===== src/rtl/alu_pkg.sv =====
// Shared definitions for the ALU datapath multiply unit.
//   - MULT_WIDTH : default operand width of the Booth multiplier
//   - state_t    : multiplier control states (IDLE / RUN / DONE)
//   - booth_op_t : radix-2 Booth recoding of the multiplier bit pair
//   - booth_decode() maps the low bit pair of the partial product to an op
package alu_pkg;

  localparam int MULT_WIDTH = 32;

  typedef enum logic [1:0] {
    ST_IDLE = 2'd0,
    ST_RUN  = 2'd1,
    ST_DONE = 2'd2
  } state_t;

  typedef enum logic [1:0] {
    BOOTH_NOP = 2'd0,
    BOOTH_ADD = 2'd1,
    BOOTH_SUB = 2'd2
  } booth_op_t;

  // Pair is {current multiplier bit, previously shifted-out bit}.
  function automatic booth_op_t booth_decode(input logic [1:0] pair);
    case (pair)
      2'b01:   return BOOTH_ADD;
      2'b10:   return BOOTH_SUB;
      default: return BOOTH_NOP;
    endcase
  endfunction

endpackage


===== src/rtl/booth_step.sv =====
// One radix-2 Booth iteration, purely combinational.
// Ports:
//   p_i [2*WIDTH+1:0] current partial product {acc(WIDTH+1), multiplier(WIDTH), q-1}
//   m_i [WIDTH:0]     sign-extended multiplicand
//   p_o [2*WIDTH+1:0] partial product after add/sub and arithmetic shift right by 1
module booth_step
  import alu_pkg::*;
#(
  parameter int WIDTH = MULT_WIDTH
) (
  input  logic signed [2*WIDTH+1:0] p_i,
  input  logic signed [WIDTH:0]     m_i,
  output logic signed [2*WIDTH+1:0] p_o
);

  logic signed [WIDTH:0] acc;
  logic signed [WIDTH:0] sum;

  // The accumulator is one bit wider than the operands so the most negative
  // multiplicand can be subtracted without losing the sign; wrap is intended.
  always_comb begin
    acc = p_i[2*WIDTH+1:WIDTH+1];
    case (booth_decode(p_i[1:0]))
      BOOTH_ADD: sum = acc + m_i;
      BOOTH_SUB: sum = acc - m_i;
      default:   sum = acc;
    endcase
  end

  assign p_o = {sum[WIDTH], sum, p_i[WIDTH:1]};

endmodule


===== src/rtl/mult_booth.sv =====
// Multi-cycle signed WIDTH x WIDTH radix-2 Booth multiplier.
// A start accepted in IDLE or DONE loads the operands; WIDTH iterations later
// the 2*WIDTH-bit product lands in Hi/Lo together with a one-cycle multDone.
// Ports:
//   clk       system clock, rising edge
//   reset     asynchronous active-high reset
//   multStart start request (ignored while RUN)
//   A, B      two's complement multiplicand / multiplier, sampled on accept
//   busy      high while iterations are in progress
//   multDone  one-cycle pulse when Hi/Lo receive a new result
//   Hi, Lo    upper / lower half of the signed product, held until next result
module mult_booth
  import alu_pkg::*;
#(
  parameter int WIDTH = MULT_WIDTH
) (
  input  logic             clk,
  input  logic             reset,
  input  logic             multStart,
  input  logic [WIDTH-1:0] A,
  input  logic [WIDTH-1:0] B,
  output logic             busy,
  output logic             multDone,
  output logic [WIDTH-1:0] Hi,
  output logic [WIDTH-1:0] Lo
);

  localparam int CNT_W = $clog2(WIDTH + 1);

  state_t                   state_q, state_d;
  logic [CNT_W-1:0]         cnt_q, cnt_d;
  logic signed [2*WIDTH+1:0] p_q, p_d, p_step;
  logic signed [WIDTH:0]    m_q, m_d;
  logic [WIDTH-1:0]         hi_q, hi_d;
  logic [WIDTH-1:0]         lo_q, lo_d;
  logic                     done_q, done_d;
  logic                     busy_q, busy_d;

  logic accept;
  logic last_iter;

  assign accept    = multStart && (state_q != ST_RUN);
  assign last_iter = (state_q == ST_RUN) && (cnt_q == CNT_W'(1));

  booth_step #(
    .WIDTH (WIDTH)
  ) u_step (
    .p_i (p_q),
    .m_i (m_q),
    .p_o (p_step)
  );

  // State register
  always_ff @(posedge clk or posedge reset) begin
    if (reset) begin
      state_q <= ST_IDLE;
    end else begin
      state_q <= state_d;
    end
  end

  // Next-state logic
  always_comb begin
    state_d = state_q;
    case (state_q)
      ST_IDLE: if (multStart) state_d = ST_RUN;
      ST_RUN:  if (last_iter) state_d = ST_DONE;
      ST_DONE: state_d = multStart ? ST_RUN : ST_IDLE;
      default: state_d = ST_IDLE;
    endcase
  end

  // Datapath and output next values
  always_comb begin
    p_d    = p_q;
    m_d    = m_q;
    cnt_d  = cnt_q;
    hi_d   = hi_q;
    lo_d   = lo_q;
    busy_d = busy_q;
    done_d = 1'b0;
    if (accept) begin
      m_d    = {A[WIDTH-1], A};
      p_d    = {{(WIDTH+1){1'b0}}, B, 1'b0};
      cnt_d  = CNT_W'(WIDTH);
      busy_d = 1'b1;
    end else if (state_q == ST_RUN) begin
      p_d   = p_step;
      cnt_d = cnt_q - CNT_W'(1);
      // The result is taken straight from the final step so it appears on
      // the same edge as the last iteration.
      if (last_iter) begin
        hi_d   = p_step[2*WIDTH:WIDTH+1];
        lo_d   = p_step[WIDTH:1];
        done_d = 1'b1;
        busy_d = 1'b0;
      end
    end
  end

  always_ff @(posedge clk or posedge reset) begin
    if (reset) begin
      p_q    <= '0;
      m_q    <= '0;
      cnt_q  <= '0;
      hi_q   <= '0;
      lo_q   <= '0;
      done_q <= 1'b0;
      busy_q <= 1'b0;
    end else begin
      p_q    <= p_d;
      m_q    <= m_d;
      cnt_q  <= cnt_d;
      hi_q   <= hi_d;
      lo_q   <= lo_d;
      done_q <= done_d;
      busy_q <= busy_d;
    end
  end

  assign busy     = busy_q;
  assign multDone = done_q;
  assign Hi       = hi_q;
  assign Lo       = lo_q;

endmodule


===== config.mk =====
export PLATFORM = ihp-sg13g2
export DESIGN_NAME = mult_booth
export DESIGN_NICKNAME = d
export VERILOG_FILES = /design/src/rtl/alu_pkg.sv /design/src/rtl/booth_step.sv /design/src/rtl/mult_booth.sv
export SDC_FILE = /design/constraint.sdc
export NUM_CORES = 1
export LEC_CHECK = 0
export BUFFER_PORTS_ARGS = -buffer_cell sg13g2_buf_2
export CORE_ASPECT_RATIO = 1.4
export CORE_UTILIZATION = 30
export CTS_CLUSTER_SIZE = 4
export DETAILED_ROUTE_END_ITERATION = 10
export GPL_TIMING_DRIVEN = 0
export PLACE_DENSITY = 0.58
export SYNTH_ARGS = -nofsm -noshare
export SYNTH_HDL_FRONTEND = slang
export SYNTH_SLANG_ARGS = --single-unit

===== constraint.sdc =====
create_clock -name clk -period 3.95 [get_ports clk]
set_input_delay 0.395 -clock clk [delete_from_list [all_inputs] [get_ports clk]]
set_output_delay 0.395 -clock clk [all_outputs]
set_load 0.005 [all_outputs]

After elaboration in Yosys (flattened, before gate mapping)
Index checks and enable logic that the tools add are counted.
{ "op_classes": {"add_sub_neg": 3, "n_eq_ne": 10, "muxes": 16, "bitwise": 1, "n_reduce_logical": 8} }
{ "op_table": {"columns": ["op", "n"], "rows": [
  ["66-bit 2-to-1 mux", 2],
  ["33-bit case mux with 2 select lines", 1],
  ["33-bit by 32-bit adder with 33-bit output", 1],
  ["33-bit by 32-bit subtractor with 33-bit output", 1],
  ["6-bit 2-to-1 mux", 2],
  ["1-bit 2-to-1 mux", 7],
  ["2-bit by 1-bit == test with 1-bit output, second input constant", 3],
  ["2-bit == test, second input constant", 3],
  ["6-bit by 1-bit == test with 1-bit output, second input constant", 1],
  ["2-bit case mux with 3 select lines", 1],
  ["6-bit by 1-bit subtractor with 6-bit output, second input constant", 1],
  ["2-bit 2-to-1 mux", 2],
  ["2-bit inequality test, second input constant", 2],
  ["2-bit case mux with 2 select lines", 1],
  ["2-bit AND reduction", 2],
  ["2-bit nonzero test", 2],
  ["3-bit AND reduction", 1],
  ["1-bit logical AND", 2],
  ["2-bit zero test", 1],
  ["2-bit by 1-bit inequality test with 1-bit output, second input constant", 1],
  ["1-bit NOT", 1]
]} }
{ "word_totals": {"reg_bits": 172, "inputBits": 67, "output_inout_bits": 66, "elab_cells": 46} }

Depth between registers and ports, before layout
Gate-level depths: netlist of the first run.
{ "depth": {"ltp_word": 6, "mapped_depth": 22, "depth_no_buf": 17} }

Cells and area by module
Synthesis of the first run repeated with hierarchy kept, for this count alone.
{ "unflattened": {"hier_cells": 1422, "hier_area_um2": 21265.7} }
{ "modules_own_cells": {"columns": ["mod", "n_inst", "cells_each", "area_each_um2", "seq_area_each_um2"], "rows": [
  ["mult_booth", 1, 574, 13058.2, 8426.1],
  ["booth_step", 1, 848, 8207.5, 0.0]
]} }

Worst setup path before layout of the first run
Ideal clock, no wire load.
{ "synth_path": {"path_type": "flip-flop to flip-flop", "startpoint": "register m_q[1]", "endpoint": "register p_q[58]", "setup_ns": 0.122, "t_arrival_ns": 2.774, "required_ns": 3.828, "slack_ns": 1.054, "path_stages_with_launch": 22, "n_path_buf": 4, "synth_period_minus_slack_ns": 2.896, "path_cell_list": "dfrbpq_1 > buf_4 > or4_1 > buf_2 > nand3_1 > nand4_1 > a221oi_1 > nor2b_1 > a221oi_1 > buf_2 > a21o_1 > buf_4 > o21ai_1 > nand4_1 > a221oi_1 > or3_1 > a22oi_1 > nor2_2 > xnor2_1 > mux2_1 > xnor2_1 > mux2_1"} }
{ "synth_via": {"elab_chain_len": 4, "word_cells_on_any_way": 5, "classes_between": "add/sub: 2; mux: 3"} }
{ "synth_lines": {"columns": ["item", "line_no", "source"], "rows": [
  ["from (decl)", "mult_booth.sv:33", "logic signed [WIDTH:0] m_q, m_d;"],
  ["from (signal assigned)", "mult_booth.sv:112", "m_q <= m_d;"],
  ["33-bit by 32-bit subtractor with 33-bit output or 33-bit by 32-bit adder with 33-bit output (tied branches)", "booth_step.sv:25, booth_step.sv:24", null],
  ["33-bit case mux with 2 select lines (*)", "booth_step.sv:23", "case (booth_decode(p_i[1:0]))"],
  ["66-bit 2-to-1 mux (*)", "mult_booth.sv:87", "end else if (state_q == ST_RUN) begin"],
  ["66-bit 2-to-1 mux (*)", "mult_booth.sv:82", "if (accept) begin"],
  ["to (signal assigned)", "mult_booth.sv:111", "p_q <= p_d;"],
  ["to (decl)", "mult_booth.sv:32", "logic signed [2*WIDTH+1:0] p_q, p_d, p_step;"]
]} }
Every way passes the cells marked *; elsewhere a longest branch is shown, timed or not. The select of a mux whose other input is x is not followed.
A chain may end at the register's enable or synchronous reset.

Final worst setup path of the first run
{ "layout_path": {"startpoint": "register p_q[1]", "endpoint": "register p_q[43]"} }
{ "layout_via": {"elab_chain_len": 6, "word_cells_on_any_way": 8, "classes_between": "eq/ne: 4; mux: 4"} }
{ "layout_lines": {"columns": ["item", "line_no", "source"], "rows": [
  ["2-bit == test or 2-bit by 1-bit == test with 1-bit output (tied branches)", "alu_pkg.sv:24", "case (pair)"],
  ["2-bit case mux with 2 select lines (*)", "alu_pkg.sv:24", null],
  ["2-bit == test or 2-bit by 1-bit == test with 1-bit output (tied branches)", "booth_step.sv:23", null],
  ["33-bit case mux with 2 select lines (*)", "booth_step.sv:23", null],
  ["66-bit 2-to-1 mux (*)", "mult_booth.sv:87", null],
  ["66-bit 2-to-1 mux (*)", "mult_booth.sv:82", null]
]} }
Marked as above.

==> results of run 1 <==
[critical path, stage by stage (launching register included)]
cell and delay, ns:
dfrbpq_1 0.17, buf_4 0.09, buf_2 0.12, nor2b_1 0.12, buf_2 0.11, buf_2 0.15
buf_1 0.14, buf_2 0.18, buf_1 0.17, buf_1 0.22, buf_1 0.19, buf_1 0.24
buf_1 0.18, buf_1 0.27, nor2_1 0.08, buf_1 0.11, buf_1 0.20, buf_1 0.17
buf_1 0.22, nor2_1 0.12, xnor2_1 0.21, o21ai_1 0.10
[registers in the layout, indices dropped and copies added, names as in the netlist]
name,cells
Hi,32
Lo,32
busy,1
cnt_q,6
m_q,32
multDone,1
p_q,65
state_q,2
[metal layers]
metal,up-vias,GRT usage,wire length [um]
Metal5,-,0,10
Metal4,4,0.005163,2808
Metal3,404,0.1174,21320
Metal2,4990,0.2018,26810
Metal1,5221,-,-
[kinds of logic (layout without fill, tap and decap cells)]
group	Yosys count	in the layout	share of synthesized area
multiplexers	78	78	0.07233
flip-flops	171	171	0.4281
XOR/XNOR	82	82	0.06083
AND/OR/NAND/NOR	482	482	0.2216
AO/OA/AOI/OAI	316	316	0.1558
buffers and inverters	162	482	0.06129
[repair_timing]
action,4_1_cts,5_1_grt
endpoints found under the setup margin,0,42
resized for setup,0,8
hold buffers,0,0
setup buffers,0,12
[report_power, final]
group | internal (mW) | switching (mW)
sequential | 2.32 | 0
clock | 1.80 | 0.687
combinational | 0.0321 | 0.0503
[cell usage in the layout (no fill, tap or decap), types with 4 or more instances in the layout]
master,count
a21o_1,15
nand2b_1,19
nor2b_1,60
nand3_1,33
and3_1,5
nand2_1,97
nand4_1,21
or2_1,13
xnor2_1,68
and2_1,19
nand3b_1,34
a22oi_1,23
nor2_1,113
or3_1,5
buf_4,10
o21ai_1,146
nor4_1,8
a221oi_1,14
inv_1,52
nor3_1,34
and4_1,8
buf_1,216
or4_1,5
a21oi_1,116
buf_16,49
xor2_1,14
nor4_2,4
dfrbpq_1,171
buf_2,155
mux2_1,78
[worst paths after layout]
check / endpoint / start / slack (ns) / depth (start not counted)
max: p_q[43] / p_q[1] / 0.26 / 21
min: Hi[1] / Hi[1] / 0.29 / 2
max reg2reg: p_q[43] / p_q[1] / 0.26 / 21
min reg2reg: Hi[1] / Hi[1] / 0.29 / 2
max in group asynchronous: p_q[13] / reset / 2.37 / 7
min in group asynchronous: p_q[39] / reset / 0.58 / 3
[area by class of cell]
| cell class | instances | area [sq um] |
|---|---|---|
| Clock buffer | 49 | 2223 |
| Sequential cell | 171 | 8377 |
| Inverter | 41 | 223.2 |
| Fill cell | 4123 | 40360 |
| Multi-Input combinational cell | 958 | 9999 |
| Clock inverter | 11 | 59.88 |
| Buffer | 121 | 976.1 |
| Timing Repair Buffer | 260 | 2143 |
[per-stage QoR]
| stage | hold WS [ns] | area [sq um] |
|---|---|---|
| floorplan | 0.2702 | 19570 |
| global route | 0.2227 | 24000 |
| detailed placement | 0.2858 | 21610 |
| finish | 0.2875 | 24000 |
| CTS | 0.2450 | 23890 |
| global placement | 0.2751 | 20760 |
==> impl_metrics.py, run 1 <==
metrics = {
    "clock_network": {
        "htree_levels": 5,
        "cts.sinks": 171,
        "worst_setup_hold_path_clk_slew_ns": 0.02,
        "cts_tree": "done",
        "numCtsBuffers": 49,
        "root_buffer": "buf_16",
        "cts.path.max_buffers": 3,
        "clock_latency_ns": 0.30,
    },
    "floorplan": {
        "core_sq_mm": 0.06436,
        "die-width_um": 250.9,
        "nWellTaps": 0,
        "chipHeight_um": 337.2,
        "initial_utilization": 0.3041,
        "die_area_sq_mm": 0.08458,
        "placement_rows": 79,
        "io_pins": 133,
    },
    "synth": {
        "syn-cell-area_sq_mm": 0.01957,
        "synth_cell_types": 33,
        "synth_top_area_cell": "dfrbpq_1",
        "syn_avg_cell_area_sq_um": 15.16,
        "ys.flop_type": "dfrbpq_1",
        "syn_inst": 1291,
        "yosysWarnings": 1,
        "synth_top_area_share": 0.4281,
        "synth_fp_nets": 1358,
        "ys_top_cells_by_count": "dfrbpq_1 (171), o21ai_1 (146), a21oi_1 (116)",
        "ys_ff_latch": 171,
        "synth-seq-area-share": 0.4281,
        "synth.most_common_cell": "dfrbpq_1",
        "synth_area_leaders": "dfrbpq_1 (43%), mux2_1 (7.2%), o21ai_1 (6.8%)",
    },
    "placed_design": {
        "place_ws_ns": 0.07406,
        "post-dp-hpwl_mm": 40.36,
        "dp.cells": 1539,
        "port_buffers": 131,
        "gp_congestion": 0.5274,
    },
    "timing": {
        "maxSlewViolCount": 0,
        "fin_crit_ns": 3.688,
        "finalHoldViolations": 0,
        "slew_headroom": 0.8662,
        "drv_fanout": 1,
        "max_freq_mhz": 271.1,
        "fin_tns_setup_ns": 0,
        "setup_viol": 0,
        "fin_ws_ns": 0.2617,
        "timing.final.crit_share": 0.9338,
        "worst_pin_slew_ns": 0.3354,
        "finClkSkew_ns": 0.01148,
    },
    "layout": {
        "n_antenna_cell": 0,
        "fin_util": 0.3729,
        "area_growth_syn_to_layout_pct": 22.65,
        "nNetsFinal": 1669,
        "layout.cells.non_filler": 1611,
        "drive_gt1_frac": 0.1390,
    },
    "power_and_ir_drop": {
        "peakVddDrop_mv": 5.556,
        "power_per_cell_area_mw_per_mm2": 204.1,
        "power_mw": 4.898,
        "leakage_nw": 2664,
    },
    "detailed_routing": {
        "drt_iter0_drc": 692,
        "routedWlPerCell_um": 31.63,
        "drt_pre_antenna_iters": 5,
        "vias": 10620,
        "drc": 0,
        "postRouteAntennaNets": 0,
        "viasPerCell": 6.592,
        "wl_mm": 50.96,
    },
    "setup_path": {
        "cp.arrival_ns": 3.86,
        "cp.required_ns": 4.12,
        "crit_type": "reg2reg",
        "path_max_fanout": 8,
        "critPathCaptureType": "register",
        "worstSetupStartpointType": "register",
    },
    "outcome": {
        "violations": "fanout limit",
        "status": "finished, violations left",
    },
    "global_route": {
        "overflow": 0,
        "grt_max_degree": 17,
        "grt_pass1_vias": 10290,
        "antenna_found_initial": 0,
        "grt_pass1_wl_mm": 75.64,
        "grtUsageTotal": 0.07901,
    },
    "worst_hold_path": {
        "holdCritPathClass": "reg2reg",
    },
    "flow_run": {
        "cap_viol_max_count": 0,
    },
}
Note: power is estimated with default switching activity, not from simulation.
==> run 2: changes to the inputs <==
--- a/config.mk
+++ b/config.mk
@@ -5,8 +5,10 @@
 export SDC_FILE = /design/constraint.sdc
 export NUM_CORES = 1
 export LEC_CHECK = 0
+export ABC_AREA = 1
 export BUFFER_PORTS_ARGS = -buffer_cell sg13g2_buf_2
 export CORE_ASPECT_RATIO = 1.4
+export CORE_MARGIN = 22
 export CORE_UTILIZATION = 30
 export CTS_CLUSTER_SIZE = 4
 export DETAILED_ROUTE_END_ITERATION = 10
==> run 2 against run 1 <==
Against the previous run: the run still ends with fanout limit unresolved; first-iteration DRC count fell by 45%; die area fell by 7.8%; final cell count fell by 15%; register-to-register slack improved by 0.23 ns; clock-buffer cell count did not move; power rose by 91%; largest power group is now sequential cells; final area fell by 17%.
==> impl_metrics.py, run 2 <==
metrics = {
    "detailed_routing": {
        "drt_pre_antenna_iters": 4,
        "routedWlPerCell_um": 29.88,
        "drt_iter0_drc": 381,
        "postRouteAntennaNets": 0,
        "wl_mm": 41.03,
        "viasPerCell": 5.910,
        "drc": 0,
        "vias": 8115,
    },
    "synth": {
        "synthMuxAreaShare": 0.04173,
        "synth_compound_area_frac": 0.09640,
        "ys_top_cells_by_count": "nand2_1 (273), dfrbpq_1 (171), nor2_1 (101)",
        "synth_fp_nets": 1172,
        "synth-seq-area-share": 0.5070,
        "synth_top_area_cell": "dfrbpq_1",
        "syn_avg_cell_area_sq_um": 14.95,
        "synth.most_common_cell": "nand2_1",
        "synth-simple-area-share": 0.2661,
        "synth_area_leaders": "dfrbpq_1 (51%), nand2_1 (12%), o21ai_1 (4.9%)",
        "syn_inst": 1105,
        "synth_xor_area_frac": 0.03514,
        "ys_ff_latch": 171,
        "syn-cell-area_sq_mm": 0.01652,
        "yosysWarnings": 1,
        "ys.flop_type": "dfrbpq_1",
        "synth_cell_types": 34,
        "synth_comb_area_leader": "simple AND/OR/NAND/NOR gates",
        "synth_top_area_share": 0.5070,
    },
    "placed_design": {
        "dp.cells": 1313,
        "post-dp-hpwl_mm": 32.85,
        "gp_congestion": 0.5386,
        "port_buffers": 132,
        "placed_area_sq_mm": 0.01827,
    },
    "setup_path": {
        "worst_path_most_repeated_cell": "nand2_2",
        "rr_worst_depth": 34,
        "path_max_fanout": 7,
        "worstSetupStartpointType": "register",
        "critPathMaxStageDelay_ns": 0.23,
        "cp.required_ns": 4.21,
        "critPathCaptureType": "register",
        "slowest_stage": "nand3_1",
        "cp.arrival_ns": 3.71,
        "crit_type": "reg2reg",
    },
    "clock_network": {
        "cts_tree": "done",
        "clock_latency_ns": 0.38,
        "worst_setup_hold_path_clk_slew_ns": 0.03,
        "cts.sinks": 171,
        "cts_hold_buf": 0,
        "numCtsBuffers": 49,
        "root_buffer": "buf_8",
        "cts.path.max_buffers": 3,
        "htree_levels": 5,
    },
    "power_and_ir_drop": {
        "p_seq_frac": 0.415,
        "power_mw": 9.343,
        "p_int_mw": 6.222,
        "power_per_cell_area_mw_per_mm2": 471.0,
        "pwr-share-comb": 0.392,
        "peakVddDrop_mv": 9.266,
        "p_switching_mw": 3.119,
        "clockPowerShare": 0.193,
        "switching_share": 0.3339,
        "leakage_nw": 2277,
    },
    "layout": {
        "final_cell_mix": "nand2_1 (273), dfrbpq_1 (171), buf_2 (137)",
        "n_antenna_cell": 0,
        "nNetsFinal": 1431,
        "final_common_cell": "nand2_1",
        "regMostFlops": "p_q",
        "largest_reg_flops": 65,
        "postLayoutCellArea_sq_mm": 0.01984,
        "n_fill_cell": 3574,
        "multi_input_area_sq_mm": 0.007259,
        "layout.cells.non_filler": 1373,
        "drive_gt1_frac": 0.1653,
        "ff_latch_area_sq_mm": 0.008377,
        "area_growth_syn_to_layout_pct": 20.06,
    },
    "timing": {
        "worst_pin_slew_ns": 0.3099,
        "slew_headroom": 0.8764,
        "finClkSkew_ns": 0.007583,
        "fin_tns_setup_ns": 0,
        "fin_crit_ns": 3.454,
        "setup_viol": 0,
        "timing.final.crit_share": 0.8745,
        "max_freq_mhz": 289.5,
        "rsz0062_at_grt": "no",
        "finalHoldViolations": 0,
        "drv_fanout": 1,
        "hold_ws_ns": 0.1880,
        "maxSlewViolCount": 0,
    },
    "floorplan": {
        "placement_rows": 73,
        "die-width_um": 242.4,
        "io_pins": 133,
        "core_sq_mm": 0.05470,
        "initial_utilization": 0.3021,
        "die_area_sq_mm": 0.07796,
        "chipHeight_um": 321.7,
        "nWellTaps": 0,
    },
    "outcome": {
        "violations": "fanout limit",
        "status": "finished, violations left",
    },
    "global_route": {
        "grt_max_degree": 17,
        "grt_pass1_wl_mm": 60.60,
        "grt_busiest_layer": "Metal2",
        "grtUsageTotal": 0.06969,
        "overflow": 0,
        "use_metal4": 0.0005034,
        "use_metal2": 0.1758,
        "antenna_found_initial": 0,
        "metal3_usage": 0.1095,
        "grt_pass1_vias": 8408,
    },
    "worst_hold_path": {
        "holdCritPathClass": "in2reg",
        "hold-path-cell-count": 3,
    },
    "flow_run": {
        "cap_viol_max_count": 0,
    },
}
run 2: changes by cell type in the layout (fill, tap and decap cells not counted), moves of 46 or more:
cell,delta
nor2b_1,-49
nand2_1,+176
a21oi_1,-46
o21ai_1,-56
inv_1,+50
buf_1,-104
run 2: path summary, 6_finish.rpt:
kind                       slack (ns)  startpoint  endpoint
setup / recovery                 0.50      m_q[0]    Hi[31]
hold / removal                   0.19       A[16]   m_q[16]
setup reg to reg                 0.50      m_q[0]    Hi[31]
hold reg to reg                  0.29      Hi[27]    Hi[27]
max in group asynchronous        2.24       reset    Hi[23]
min in group asynchronous        0.61       reset    Lo[22]
run 2: kinds of logic (layout without fill, tap and decap cells):
| kind of cell | count (synthesis) | after routing |
|---|---|---|
| XOR/XNOR | 40 | 40 |
| multiplexers | 38 | 38 |
| buffers and inverters | 138 | 406 |
| flip-flops | 171 | 171 |
| AO/OA/AOI/OAI | 171 | 171 |
| AND/OR/NAND/NOR | 547 | 547 |
run 2: worst max-delay path: cells and delay by family, from the launching register on:
family | cells | cell delay, ns
compound gates | 1 | 0.12
flops | 1 | 0.18
buf+inv | 1 | 0.08
simple gates | 32 | 2.94
run 2: cell type report:
cell class / instances / share of cell area
timing repair buffer: 208 / 0.08826
sequential: 171 / 0.4223
clock buffer: 49 / 0.07582
inverter: 94 / 0.02625
clock inverter: 11 / 0.003018
multi-input combinational: 796 / 0.3659
buffer: 44 / 0.01847
run 2: routing by layer:
metal | routed length, um | share of wire | vias to the layer above
Metal3 | 17910 | 0.44 | 131
Metal4 | 960 | 0.023 | 3
Metal5 | 27 | 0.00066 | -
Metal2 | 22130 | 0.54 | 3748
Metal1 | - | - | 4233
run 2: power by group through the flow:
| stage | Combinational (mW) | Clock, mW | Sequential (mW) |
|---|---|---|---|
| floorplan | 2.50 | 0 | 3.83 |
| global placement | 3.51 | 0 | 3.93 |
| detailed placement | 3.68 | 0 | 3.89 |
| CTS | 3.70 | 1.82 | 3.88 |
| global route | 4.13 | 1.89 | 3.94 |
| finish | 3.67 | 1.80 | 3.87 |
run 2: through the flow:
| stage | util | worst slack [ns] |
|---|---|---|
| after floorplan | - | 0.4406 |
| after global placement | 0.3240 | -1.029 |
| after detailed placement | 0.3340 | 0.4796 |
| after CTS | 0.3626 | 0.4401 |
| after global routing | 0.3627 | 0.04691 |
| final | 0.3627 | 0.4959 |
run 2: what timing repair did:
item / in CTS / in global routing
endpoints found under the setup margin: 0 / 1
setup buffers: 0 / 0
gates resized for setup: 0 / 1
